`config.mk`:
```
export PLATFORM = ihp-sg13g2
export DESIGN_NAME = bf_div_iter
export DESIGN_NICKNAME = d
export VERILOG_FILES = /design/src/rtl/bf_div_iter.sv
export SDC_FILE = /design/constraint.sdc
export NUM_CORES = 1
export LEC_CHECK = 0
export BUFFER_PORTS_ARGS = -buffer_cell sg13g2_buf_1
export CORE_ASPECT_RATIO = 1.4
export CORE_UTILIZATION = 60
export CTS_CLUSTER_DIAMETER = 120
export DETAILED_ROUTE_END_ITERATION = 7
export PLACE_DENSITY = 0.81
export SLEW_MARGIN = 25
export SYNTH_ARGS = -nofsm -noshare
export SYNTH_HDL_FRONTEND = slang
export SYNTH_SLANG_ARGS = --single-unit
```
`constraint.sdc`:
```
create_clock -name clk -period 3.24 [get_ports clk]
set_clock_uncertainty 0.2 [all_clocks]
set_input_delay 0 -clock clk [delete_from_list [all_inputs] [get_ports clk]]
set_output_delay 0 -clock clk [all_outputs]
set_load 0.01 [all_outputs]
```
`src/rtl/bf_div_iter.sv`:
```
// Iterative bfloat16 divider: restoring significand division, one quotient bit
// per cycle, followed by a single normalise/round-to-nearest-even cycle.
module bf_div_iter #(
    parameter int NEXP = 8,
    parameter int NSIG = 7
) (
    input  logic                   clk,
    input  logic                   rst,
    input  logic                   start,
    input  logic [NEXP+NSIG:0]     a,
    input  logic [NEXP+NSIG:0]     b,
    output logic                   busy,
    output logic                   done,
    output logic [NEXP+NSIG:0]     q,
    output logic [5:0]             bfFlags,
    output logic [4:0]             exception
);
    localparam int W  = NEXP + NSIG + 1;
    localparam int MW = NSIG + 1;          // significand incl. hidden bit
    localparam int RW = NSIG + 2;          // partial remainder
    localparam int QW = NSIG + 3;          // int + fraction + guard + round
    localparam int EW = NEXP + 3;          // signed working exponent
    localparam int CW = $clog2(QW);

    localparam logic [EW-1:0] E_ONE    = EW'(1);
    localparam logic [EW-1:0] E_BIAS   = EW'(2**(NEXP-1) - 1);
    localparam logic [EW-1:0] E_MAX    = EW'(2**NEXP - 1);
    localparam logic [CW-1:0] CNT_LAST = CW'(QW - 1);
    localparam logic [W-1:0]  QNAN_W   = {1'b0, {NEXP{1'b1}}, 1'b1, {(NSIG-1){1'b0}}};

    localparam logic [5:0] F_QNAN = 6'b010000;
    localparam logic [5:0] F_INF  = 6'b001000;
    localparam logic [5:0] F_ZERO = 6'b000100;
    localparam logic [5:0] F_SUB  = 6'b000010;
    localparam logic [5:0] F_NORM = 6'b000001;
    localparam logic [4:0] X_INV  = 5'b10000;
    localparam logic [4:0] X_DZ   = 5'b01000;
    localparam logic [4:0] X_OVF  = 5'b00100;

    typedef enum logic [2:0] {S_IDLE, S_UNPACK, S_DIVIDE, S_ROUND, S_DONE} state_t;
    state_t r_state, w_state_next;

    logic [W-1:0]  r_a, r_b, r_q;
    logic [5:0]    r_flags;
    logic [4:0]    r_exc;
    logic          r_sign;
    logic [EW-1:0] r_e;
    logic [MW-1:0] r_div;
    logic [RW-1:0] r_rem;
    logic [QW-1:0] r_quo;
    logic [CW-1:0] r_cnt;

    // ---------------- operand unpack ----------------
    logic [W-1:0]  w_op [2];
    logic [1:0]    w_sgn, w_zero, w_inf, w_nan, w_snan;
    logic [MW-1:0] w_man [2];
    logic [EW-1:0] w_exp [2];

    assign w_op[0] = r_a;
    assign w_op[1] = r_b;

    for (genvar gi = 0; gi < 2; gi++) begin : g_unpack
        logic [NEXP-1:0] w_ef;
        logic [NSIG-1:0] w_fr;
        logic [MW-1:0]   w_m;
        logic [EW-1:0]   w_sh;

        assign w_ef        = w_op[gi][W-2:NSIG];
        assign w_fr        = w_op[gi][NSIG-1:0];
        assign w_sgn[gi]   = w_op[gi][W-1];
        assign w_zero[gi]  = (w_ef == '0) && (w_fr == '0);
        assign w_inf[gi]   = (&w_ef) && (w_fr == '0);
        assign w_nan[gi]   = (&w_ef) && (w_fr != '0);
        assign w_snan[gi]  = w_nan[gi] && !w_fr[NSIG-1];

        // subnormals are left-justified so every finite operand looks like 1.xxx
        always_comb begin
            w_m  = {(w_ef != '0), w_fr};
            w_sh = '0;
            for (int k = 0; k < NSIG; k++) begin
                if (!w_m[NSIG]) begin
                    w_m  = w_m << 1;
                    w_sh = w_sh + E_ONE;
                end
            end
        end

        assign w_man[gi] = w_m;
        assign w_exp[gi] = ((w_ef == '0) ? E_ONE : {{(EW-NEXP){1'b0}}, w_ef}) - w_sh;
    end

    logic          w_sign, w_lt;
    logic [EW-1:0] w_e0, w_e_un;
    logic [W-1:0]  w_inf_q, w_zero_q;

    assign w_sign   = ^w_sgn;
    assign w_lt     = w_man[0] < w_man[1];
    assign w_e0     = w_exp[0] - w_exp[1] + E_BIAS;
    assign w_e_un   = w_lt ? (w_e0 - E_ONE) : w_e0;
    assign w_inf_q  = {w_sign, {NEXP{1'b1}}, {NSIG{1'b0}}};
    assign w_zero_q = {w_sign, {(W-1){1'b0}}};

    logic          w_spec;
    logic [W-1:0]  w_spec_q;
    logic [5:0]    w_spec_f;
    logic [4:0]    w_spec_x;

    always_comb begin
        w_spec   = 1'b1;
        w_spec_q = QNAN_W;
        w_spec_f = F_QNAN;
        w_spec_x = '0;
        if (|w_nan) begin
            w_spec_x = {|w_snan, 4'b0000};
        end else if ((&w_zero) || (&w_inf)) begin
            w_spec_x = X_INV;
        end else if (w_zero[1]) begin
            w_spec_q = w_inf_q;
            w_spec_f = F_INF;
            w_spec_x = X_DZ;
        end else if (w_inf[0]) begin
            w_spec_q = w_inf_q;
            w_spec_f = F_INF;
        end else if (w_inf[1] || w_zero[0]) begin
            w_spec_q = w_zero_q;
            w_spec_f = F_ZERO;
        end else begin
            w_spec   = 1'b0;
        end
    end

    // ---------------- restoring divide step ----------------
    logic [RW:0]   w_trial;
    logic          w_qbit;
    logic [RW-1:0] w_rem_keep, w_rem_next;

    assign w_trial    = {1'b0, r_rem} - {2'b00, r_div};
    assign w_qbit     = ~w_trial[RW];
    assign w_rem_keep = w_qbit ? w_trial[RW-1:0] : r_rem;
    assign w_rem_next = w_rem_keep << 1;

    // ---------------- normalise / round ----------------
    logic          w_tiny, w_lost, w_st, w_g, w_r, w_inc, w_inexact, w_ovf;
    logic [EW-1:0] w_shamt, w_e_rnd;
    logic [QW-1:0] w_al;
    logic [MW:0]   w_sum;

    assign w_tiny    = r_e[EW-1] || (r_e == '0);
    assign w_shamt   = w_tiny ? (E_ONE - r_e) : '0;
    assign w_lost    = |(r_quo & ~({QW{1'b1}} << w_shamt));
    assign w_al      = r_quo >> w_shamt;
    assign w_st      = (r_rem != '0) || w_lost;
    assign w_g       = w_al[1];
    assign w_r       = w_al[0];
    assign w_inc     = w_g && (w_r || w_st || w_al[2]);
    assign w_sum     = {1'b0, w_al[QW-1:2]} + {{MW{1'b0}}, w_inc};
    assign w_inexact = w_g || w_r || w_st;
    assign w_e_rnd   = w_sum[MW] ? (r_e + E_ONE) : r_e;
    assign w_ovf     = !w_tiny && (w_e_rnd >= E_MAX);

    logic [W-1:0]  w_rnd_q;
    logic [5:0]    w_rnd_f;
    logic [4:0]    w_rnd_x;

    // on a mantissa carry-out the fraction field is all zeros either way
    always_comb begin
        w_rnd_q = {r_sign, w_e_rnd[NEXP-1:0], w_sum[NSIG-1:0]};
        w_rnd_f = F_NORM;
        w_rnd_x = {4'b0000, w_inexact};
        if (w_ovf) begin
            w_rnd_q = {r_sign, {NEXP{1'b1}}, {NSIG{1'b0}}};
            w_rnd_f = F_INF;
            w_rnd_x = X_OVF | 5'b00001;
        end else if (w_tiny) begin
            w_rnd_x = {3'b000, w_inexact, w_inexact};
            if (w_sum[NSIG]) begin
                w_rnd_q = {r_sign, {{(NEXP-1){1'b0}}, 1'b1}, w_sum[NSIG-1:0]};
            end else if (w_sum[NSIG-1:0] == '0) begin
                w_rnd_q = {r_sign, {(W-1){1'b0}}};
                w_rnd_f = F_ZERO;
            end else begin
                w_rnd_q = {r_sign, {NEXP{1'b0}}, w_sum[NSIG-1:0]};
                w_rnd_f = F_SUB;
            end
        end
    end

    // ---------------- control ----------------
    always_ff @(posedge clk) begin
        if (rst) r_state <= S_IDLE;
        else     r_state <= w_state_next;
    end

    always_comb begin
        w_state_next = r_state;
        case (r_state)
            S_IDLE:   if (start) w_state_next = S_UNPACK;
            S_UNPACK: w_state_next = w_spec ? S_DONE : S_DIVIDE;
            S_DIVIDE: if (r_cnt == CNT_LAST) w_state_next = S_ROUND;
            S_ROUND:  w_state_next = S_DONE;
            S_DONE:   w_state_next = start ? S_UNPACK : S_IDLE;
            default:  w_state_next = S_IDLE;
        endcase
    end

    always_ff @(posedge clk) begin
        if (rst) begin
            r_a     <= '0;
            r_b     <= '0;
            r_q     <= '0;
            r_flags <= '0;
            r_exc   <= '0;
            r_sign  <= 1'b0;
            r_e     <= '0;
            r_div   <= '0;
            r_rem   <= '0;
            r_quo   <= '0;
            r_cnt   <= '0;
        end else begin
            case (r_state)
                S_IDLE, S_DONE: begin
                    if (start) begin
                        r_a <= a;
                        r_b <= b;
                    end
                end
                S_UNPACK: begin
                    r_sign <= w_sign;
                    r_e    <= w_e_un;
                    r_div  <= w_man[1];
                    r_rem  <= w_lt ? {w_man[0], 1'b0} : {1'b0, w_man[0]};
                    r_quo  <= '0;
                    r_cnt  <= '0;
                    if (w_spec) begin
                        r_q     <= w_spec_q;
                        r_flags <= w_spec_f;
                        r_exc   <= w_spec_x;
                    end
                end
                S_DIVIDE: begin
                    r_rem <= w_rem_next;
                    r_quo <= {r_quo[QW-2:0], w_qbit};
                    r_cnt <= r_cnt + CW'(1);
                end
                S_ROUND: begin
                    r_q     <= w_rnd_q;
                    r_flags <= w_rnd_f;
                    r_exc   <= w_rnd_x;
                end
                default: ;
            endcase
        end
    end

    assign busy      = (r_state == S_UNPACK) || (r_state == S_DIVIDE) || (r_state == S_ROUND);
    assign done      = (r_state == S_DONE);
    assign q         = r_q;
    assign bfFlags   = r_flags;
    assign exception = r_exc;

endmodule

```
## Word level (Yosys, flattened, before mapping)

Index checks and enable logic that the tools add are counted.
W data, S select, Z words.

- Flip-flop bits (word level): 105
- Output and inout bits: 29

- Magnitude comparators: 2
- Bitwise gates (word level): 3
- Reduce and logical (&&, ||, !) cells: 49
- $add $sub $neg: 22
- Shift operators: 2
- Eq/ne operators: 8
- Muxes and demuxes: 77

Operators by type and width:

| kind | count |
|---|---|
| $mux W11 | 14 |
| $mux W8 | 18 |
| $add A11 B1 Y11 const B | 12 |
| $mux W16 | 6 |
| $mux W5 | 8 |
| $pmux W16 S2 | 1 |
| $mux W15 | 2 |
| $sub A8 B11 Y11 | 2 |
| $logic_not A7 Y1 | 3 |
| $mux W3 | 7 |
| $pmux W10 S2 | 1 |
| $pmux W9 S2 | 1 |
| $logic_not A8 Y1 | 2 |
| $reduce_and A8 Y1 | 2 |
| $reduce_bool A8 Y1 | 2 |
| $pmux W3 S5 | 1 |
| $reduce_bool A7 Y1 | 2 |
| $pmux W6 S2 | 1 |
| $add A11 B7 Y11 const B | 1 |
| $ge A11 B8 Y1 const B | 1 |
| $logic_not A11 Y1 | 1 |
| $shl A10 B11 Y10 const A | 1 |
| $shr A10 B11 Y10 | 1 |
| $sub A1 B11 Y11 const A | 1 |
| 33 further kinds | 72 |

## Longest topological paths before layout

Gate-level depths: netlist of the first run.

- Depth after elaboration: 19
- Gate-level depth with buffers: 21
- Depth with buffers taken out: 15

## Worst setup path after synthesis of the first run

OpenSTA, ideal clock, no wires.

- Kind: flip-flop to flip-flop
- Start point: register r_e[2]
- End point: register r_q[13], in the netlist q[13]
- Slack: 0.417 ns
- Buffers on the path: 3
- Library setup time: 0.119 ns
- Stages on the path, launching flop included: 19
- Arrival time: 2.504 ns
- Clock period less this slack: 2.823 ns
- Cell sequence: dfrbpq_1 buf_8 or4_1 or4_1 a21oi_2 buf_8 mux2_2 a22oi_1 o21ai_1 nor2b_2 o21ai_1 nor4_2 and3_1 buf_8 and4_2 nand2_1 xnor2_1 a21oi_1 nor2_1

- Word-level cells in the longest chain between the ends: 17

Ends and longest elaborated chain:

| item | RTL line | source |
|---|---|---|
| start: declaration | 47 | `logic [EW-1:0] r_e;` |
| start signal: assignment | 229 | `r_e <= w_e_un;` |
| branches (longest 15 deep; another with $sub A1 B11 Y11) | -- |  |
| $mux W15 (*) | 170 | `if (w_ovf) begin` |
| $pmux W16 S2 (*) | 220 | `case (r_state)` |
| end signal: assignment | 235 | `r_q <= w_spec_q;` |
| end signal: assignment | 246 | `r_q <= w_rnd_q;` |
| end: declaration | 43 | `logic [W-1:0] r_a, r_b, r_q;` |

Mark *: on every way between the ends.
A chain may end at the register's enable or synchronous reset.

## Final worst setup path of the first run

- Start point: register r_e[1]
- End point: register r_flags[2], in the netlist bfFlags[2]

- Word-level cells in the longest chain between the ends: 18

Ends and longest elaborated chain:

| item | RTL line | source |
|---|---|---|
| branches (longest 16 deep; another with $sub A1 B11 Y11) | -- |  |
| $mux W4 (*) | 170 |  |
| $pmux W6 S2 (*) | 220 |  |
| end signal: assignment | 236 | `r_flags <= w_spec_f;` |
| end signal: assignment | 247 | `r_flags <= w_rnd_f;` |
| end: declaration | 44 | `logic [5:0] r_flags;` |

Marks and branches as above.

==> results.json, run 1 <==
{
  "tapCellCount": 0,
  "setup_tns_ps": 0,
  "synth_top_area_cell": "dfrbpq_1",
  "cts_buffers": 17,
  "grt_pass1_vias": 7776,
  "slowest_stage": "or4_1",
  "area_growth_pct": 17.9,
  "relSlewSlack": 0.840,
  "crit_required_ps": 3210,
  "arrival_ps": 3010,
  "fp.dieArea_sq_um": 36300,
  "drcViolationCount": 0,
  "rsz0062_at_grt": "yes",
  "htree_levels": 4,
  "synth.top_cell.area_share": 0.349,
  "vdd_drop_max_uv": 3820,
  "port_buffers": 62,
  "ys_seq_area_frac": 0.349,
  "antenna_found_initial": 0,
  "drv_slew": 0,
  "gp_congestion": 0.511,
  "worst_pin_slew_ps": 401,
  "ys.flop_type": "dfrbpq_1",
  "dr.pass1.iters": 4,
  "cp_common_cell": "a21oi_1",
  "clk_pin_slew_ps": 30,
  "fin_crit_ps": 3040,
  "period_share": 0.937,
  "fmax_mhz": 329,
  "p_per_area_nw_per_um2": 242,
  "worstPathCellList": "or4_1, or4_1, a21oi_2, mux2_1, nand3_1, a21o_1, a21oi_1, o21ai_1, nor4_2, buf_1, nand3b_1, xor2_1, a21oi_1, nand2b_1, nand3_1, a21oi_1",
  "drive_above_1_share": 0.0299,
  "synth_area_sq_um": 14400,
  "root_buffer": "buf_8",
  "diodes": 0,
  "grt_use_total": 0.113,
  "io_pins": 64,
  "cap_violations": 0,
  "grt_max_degree": 17,
  "start_util": 0.610,
  "postLayoutCellArea_sq_um": 17000,
  "hp-class": "in -> reg",
  "cts_resized": 0,
  "hold_viol": 0,
  "outcome": "complete, but fails checks",
  "core_sq_um": 23700,
  "synth_cell_type_count": 41,
  "cp_slowest_stage_delay_ps": 260,
  "postRouteWirelength_mm": 29.8,
  "setup_viol": 0,
  "layout.nets": 1366,
  "cts_tree": "built",
  "p_leak_uw": 0.501,
  "layout_common_cells": "nand2_1, buf_1, nor2_1, a21oi_1",
  "drtIter0Drc": 593,
  "synth.area.top_cells": "dfrbpq_1, nand2_1, a21oi_1, nor2_1, o21ai_1",
  "end_kind": "flip-flop",
  "multi_input_area_sq_um": 8360,
  "detail-route-antenna-nets": 0,
  "seq_area_sq_um": 5050,
  "path_class": "reg -> reg",
  "cts_buffer_depth": 2,
  "critPathMaxFanout": 8,
  "fp.dieW_um": 166,
  "hpwl_mm": 22.3,
  "fill_cells": 1182,
  "overflow": 0,
  "ys_warn_count": 1,
  "wl_per_cell_um": 22.2,
  "ys_seq_elements": 103,
  "num_vias": 8250,
  "placedInstanceArea_sq_um": 15400,
  "final_common_cell": "nand2_1",
  "via_per_inst": 6.17,
  "fanout_violations": 1,
  "violations": "fanout limit",
  "cts.sinks": 103,
  "chipHeight_um": 219,
  "num_rows": 48,
  "synth_area_per_cell_sq_um": 13.0,
  "insertion_delay_ps": 300,
  "cp-start-kind": "flip-flop",
  "grt_pass1_wl_mm": 48.6,
  "netlist_instances": 1111
}
-- synthesized netlist by cell type, types with 2 or more instances --
library cell / n
or2_1: 19
and2_1: 30
nand2b_1: 26
nor2_1: 123
buf_4: 4
o21ai_1: 86
nor4_1: 4
nor2b_1: 19
a21o_1: 21
nand2_2: 4
or4_1: 3
a22oi_1: 30
nand2_1: 161
mux2_1: 17
nand4_1: 16
a21oi_2: 2
buf_2: 17
a221oi_1: 18
inv_1: 35
buf_8: 3
or3_1: 5
nor4_2: 6
nand3_1: 43
a21oi_1: 122
nor3_1: 35
xor2_1: 10
nor3_2: 2
and3_1: 11
buf_1: 76
nand3b_1: 13
and4_1: 4
dfrbpq_1: 103
xnor2_1: 35
-- registers in the layout (all words and copies together), names as in the netlist --
register,cells
q,16
r_state,3
r_cnt,4
r_rem,9
exception,5
bfFlags,5
r_a,16
r_e,10
r_b,16
r_div,8
r_sign,1
r_quo,10
-- final timing paths --
check	start	to	slack, ps	cells after the start
hold / removal	a[3]	r_a[3]$_SDFFE_PP0P_	40	4
setup / recovery	r_e[1]$_SDFFE_PP0P_	bfFlags[2]$_SDFFE_PP0P_	200	16
hold reg to reg	q[2]$_SDFFE_PP0P_	q[2]$_SDFFE_PP0P_	80	2
setup reg to reg	r_e[1]$_SDFFE_PP0P_	bfFlags[2]$_SDFFE_PP0P_	200	16
-- power breakdown --
group	internal [uW]	switching, uW	total [uW]
clock network	747	385	1130
registers	1830	55.8	1880
logic	469	639	1110
total	3040	1080	4120
-- per-stage QoR --
stage	setup slack, ps	utilization	instances	power (uW)	hold slack, ps
6_report	203	0.719	1338	4120	39.5
5_1_grt	-20.7	0.719	1338	4320	24.7
4_1_cts	159	0.715	1326	4100	16.4
3_5_place_dp	222	0.649	1253	2910	-31.9
3_3_place_gp	224	0.649	1253	2900	-35.5
2_1_floorplan	417	-	1213	2750	-94.2
-- critical path, delay by kind of cell (launching register included) --
| kind | cells | cell delay [ps] |
|---|---|---|
| flip-flops | 1 | 220 |
| XOR/XNOR | 1 | 110 |
| AO/OA/AOI/OAI | 6 | 840 |
| buffers and inverters | 1 | 180 |
| AND/OR/NAND/NOR | 7 | 1200 |
| multiplexers | 1 | 160 |
-- layer usage --
layer	up-vias	wire, um	share of wire	track usage
Metal3	370	11100	0.37	0.144
Metal1	4210	-	-	-
Metal5	-	0	0	0
Metal2	3670	16200	0.54	0.319
Metal4	0	2460	0.083	0.0110
-- logic make-up after synthesis --
kind of cell	Yosys count	share of synthesized area
mux	19	0.0254
compound gates	279	0.192
buf+inv	135	0.0710
xor+xnor	45	0.0452
flops	103	0.349
other cells	2	0.00101
simple gates	528	0.316
-- cell type report --
class                           instances  share of cell area
Inverter                               35              0.0112
Timing Repair Buffer                  199               0.110
Clock buffer                           17              0.0440
Multi-Input combinational cell        871               0.491
Tie cell                              104              0.0443
Clock inverter                          9             0.00288
Sequential cell                       103               0.296
-- repair_timing --
action                                 4_1_cts  5_1_grt
setup endpoints to repair                    0        7
endpoints found under the hold margin       45        0
hold buffers                                47        0
setup buffers                                0       12
(Power assumes the default switching activity.)
==> run 2, diff against run 1 <==
CORE_MARGIN = 22   (was default)
==> results.json, run 2 (synthesized netlist as in run 1, its figures left out) <==
{
  "root_buffer": "buf_8",
  "fmax_mhz": 327,
  "start_util": 0.607,
  "wl_per_cell_um": 21.9,
  "fp.dieW_um": 175,
  "cts_buffers": 17,
  "setup_viol": 0,
  "grt_pass1_wl_mm": 48.0,
  "clk_pin_slew_ps": 30,
  "cp_slowest_stage_delay_ps": 240,
  "fanout_violations": 1,
  "postLayoutCellArea_sq_um": 17100,
  "core_sq_um": 23800,
  "hold_ws_ps": 42.8,
  "num_vias": 8278,
  "tapCellCount": 0,
  "chipHeight_um": 228,
  "vdd_drop_max_uv": 2830,
  "p_leak_uw": 0.507,
  "end_kind": "flip-flop",
  "cp_top_family": "simple AND/OR/NAND/NOR gates",
  "antenna_found_initial": 0,
  "fill_cells": 1174,
  "hold_viol": 0,
  "worst_pin_slew_ps": 449,
  "final_common_cell": "nand2_1",
  "setup.worst_path.start": "r_e[4]$_SDFFE_PP0P_",
  "placedInstanceArea_sq_um": 15400,
  "postRouteWirelength_mm": 29.4,
  "io_pins": 64,
  "hp-class": "in -> reg",
  "fp.dieArea_sq_um": 39900,
  "period_share": 0.943,
  "overflow": 0,
  "r2r-start": "r_e[4]$_SDFFE_PP0P_",
  "layout_common_cells": "nand2_1, buf_1, nor2_1, a21oi_1",
  "htree_levels": 4,
  "worstPathCellList": "or4_1, or4_1, a21oi_2, buf_1, mux4_1, nand3_1, o21ai_1, nor2b_2, o21ai_1, nor4_2, buf_1, nand3b_1, xor2_1, a21oi_1, nand2b_1, nand3_1, a21oi_1",
  "p_per_area_nw_per_um2": 241,
  "ff2ff_path_depth": 17,
  "grt_max_degree": 17,
  "drtIter0Drc": 509,
  "num_rows": 48,
  "slowest_stage": "or4_1",
  "path_class": "reg -> reg",
  "cap_violations": 0,
  "critPathMaxFanout": 7,
  "relSlewSlack": 0.821,
  "worstReg2RegEnd": "bfFlags[2]$_SDFFE_PP0P_",
  "crit_required_ps": 3210,
  "rrSetupSlack_ps": 180,
  "gp_congestion": 0.520,
  "arrival_ps": 3030,
  "port_buffers": 62,
  "grt_use_total": 0.101,
  "drcViolationCount": 0,
  "violations": "fanout limit",
  "detail-route-antenna-nets": 0,
  "cts_buffer_depth": 2,
  "drive_above_1_share": 0.0298,
  "area_growth_pct": 18.3,
  "cts_resized": 0,
  "crit_cells": 17,
  "dr.pass1.iters": 5,
  "diodes": 0,
  "worstSetupEndpoint": "bfFlags[2]$_SDFFE_PP0P_",
  "insertion_delay_ps": 300,
  "cp-start-kind": "flip-flop",
  "layout.nets": 1369,
  "hpwl_mm": 22.3,
  "cts_tree": "built",
  "outcome": "complete, but fails checks",
  "path_buf_inv": 2,
  "via_per_inst": 6.17,
  "drv_slew": 0,
  "fin_crit_ps": 3060,
  "grt_pass1_vias": 7770,
  "cts.sinks": 103,
  "setup_tns_ps": 0
}
-- run 2: changes by cell type in the layout (fill, tap and decap cells not counted), sizes merged --
| cell | before | now |
|---|---|---|
| buf | 169 | 168 |
| dlygate4sd3 | 47 | 51 |
-- run 2: what timing repair did --
action | in CTS | in global routing
hold buffers | 51 | 0
setup buffers | 0 | 11
endpoints found under the setup margin | 0 | 5
endpoints found under the hold margin | 46 | 0
-- run 2: where the power goes --
part           switching [uW]  internal, uW
logic                     635           470
registers                55.9          1830
clock network             384           747
total                    1070          3040
-- run 2: worst min path at each step --
stage,endpoint,slack (ps),start,cells past startpoint
after detailed placement,r_b[14]$_SDFFE_PP0P_,-30,b[14],3
after global placement,r_b[8]$_SDFFE_PP0P_,-30,b[8],3
after CTS,r_a[11]$_SDFFE_PP0P_,20,a[11],4
after global routing,r_b[3]$_SDFFE_PP0P_,30,b[3],4
final,r_a[4]$_SDFFE_PP0P_,40,a[4],4
after floorplan,r_a[0]$_SDFFE_PP0P_,-90,a[0],2
-- run 2: area by class of cell --
cell class / count / area [sq um] / share of cell area
Clock buffer: 17 / 749 / 0.0439
Sequential cell: 103 / 5050 / 0.295
Tie cell: 104 / 755 / 0.0442
Multi-Input combinational cell: 871 / 8360 / 0.489
Clock inverter: 9 / 49.0 / 0.00287
Inverter: 35 / 191 / 0.0111
Timing Repair Buffer: 202 / 1940 / 0.114
-- run 2: metal layers --
metal / part of all wire / routed length (um) / global-route usage / vias to the layer above
Metal2: 0.56 / 16400 / 0.290 / 3751
Metal4: 0.054 / 1580 / 0.000919 / 4
Metal1: - / - / - / 4224
Metal3: 0.39 / 11300 / 0.135 / 299
Metal5: 0.0015 / 43 / 0 / -
-- run 2: through the flow --
| stage | utilization | std cells | total power [uW] | setup slack [ps] |
|---|---|---|---|---|
| 2_1_floorplan | - | 1213 | 2750 | 417 |
| 3_3_place_gp | 0.646 | 1253 | 2900 | 209 |
| 3_5_place_dp | 0.646 | 1253 | 2920 | 151 |
| 4_1_cts | 0.715 | 1330 | 4100 | 108 |
| 5_1_grt | 0.719 | 1341 | 4320 | -13.1 |
| 6_report | 0.719 | 1341 | 4120 | 184 |
-- run 2: worst min-delay path: cells and delay by family --
kind	cells	cell delay [ps]
AOI/OAI and AO/OA	1	50
buffers and inverters	2	430
and+or+nand+nor	1	30
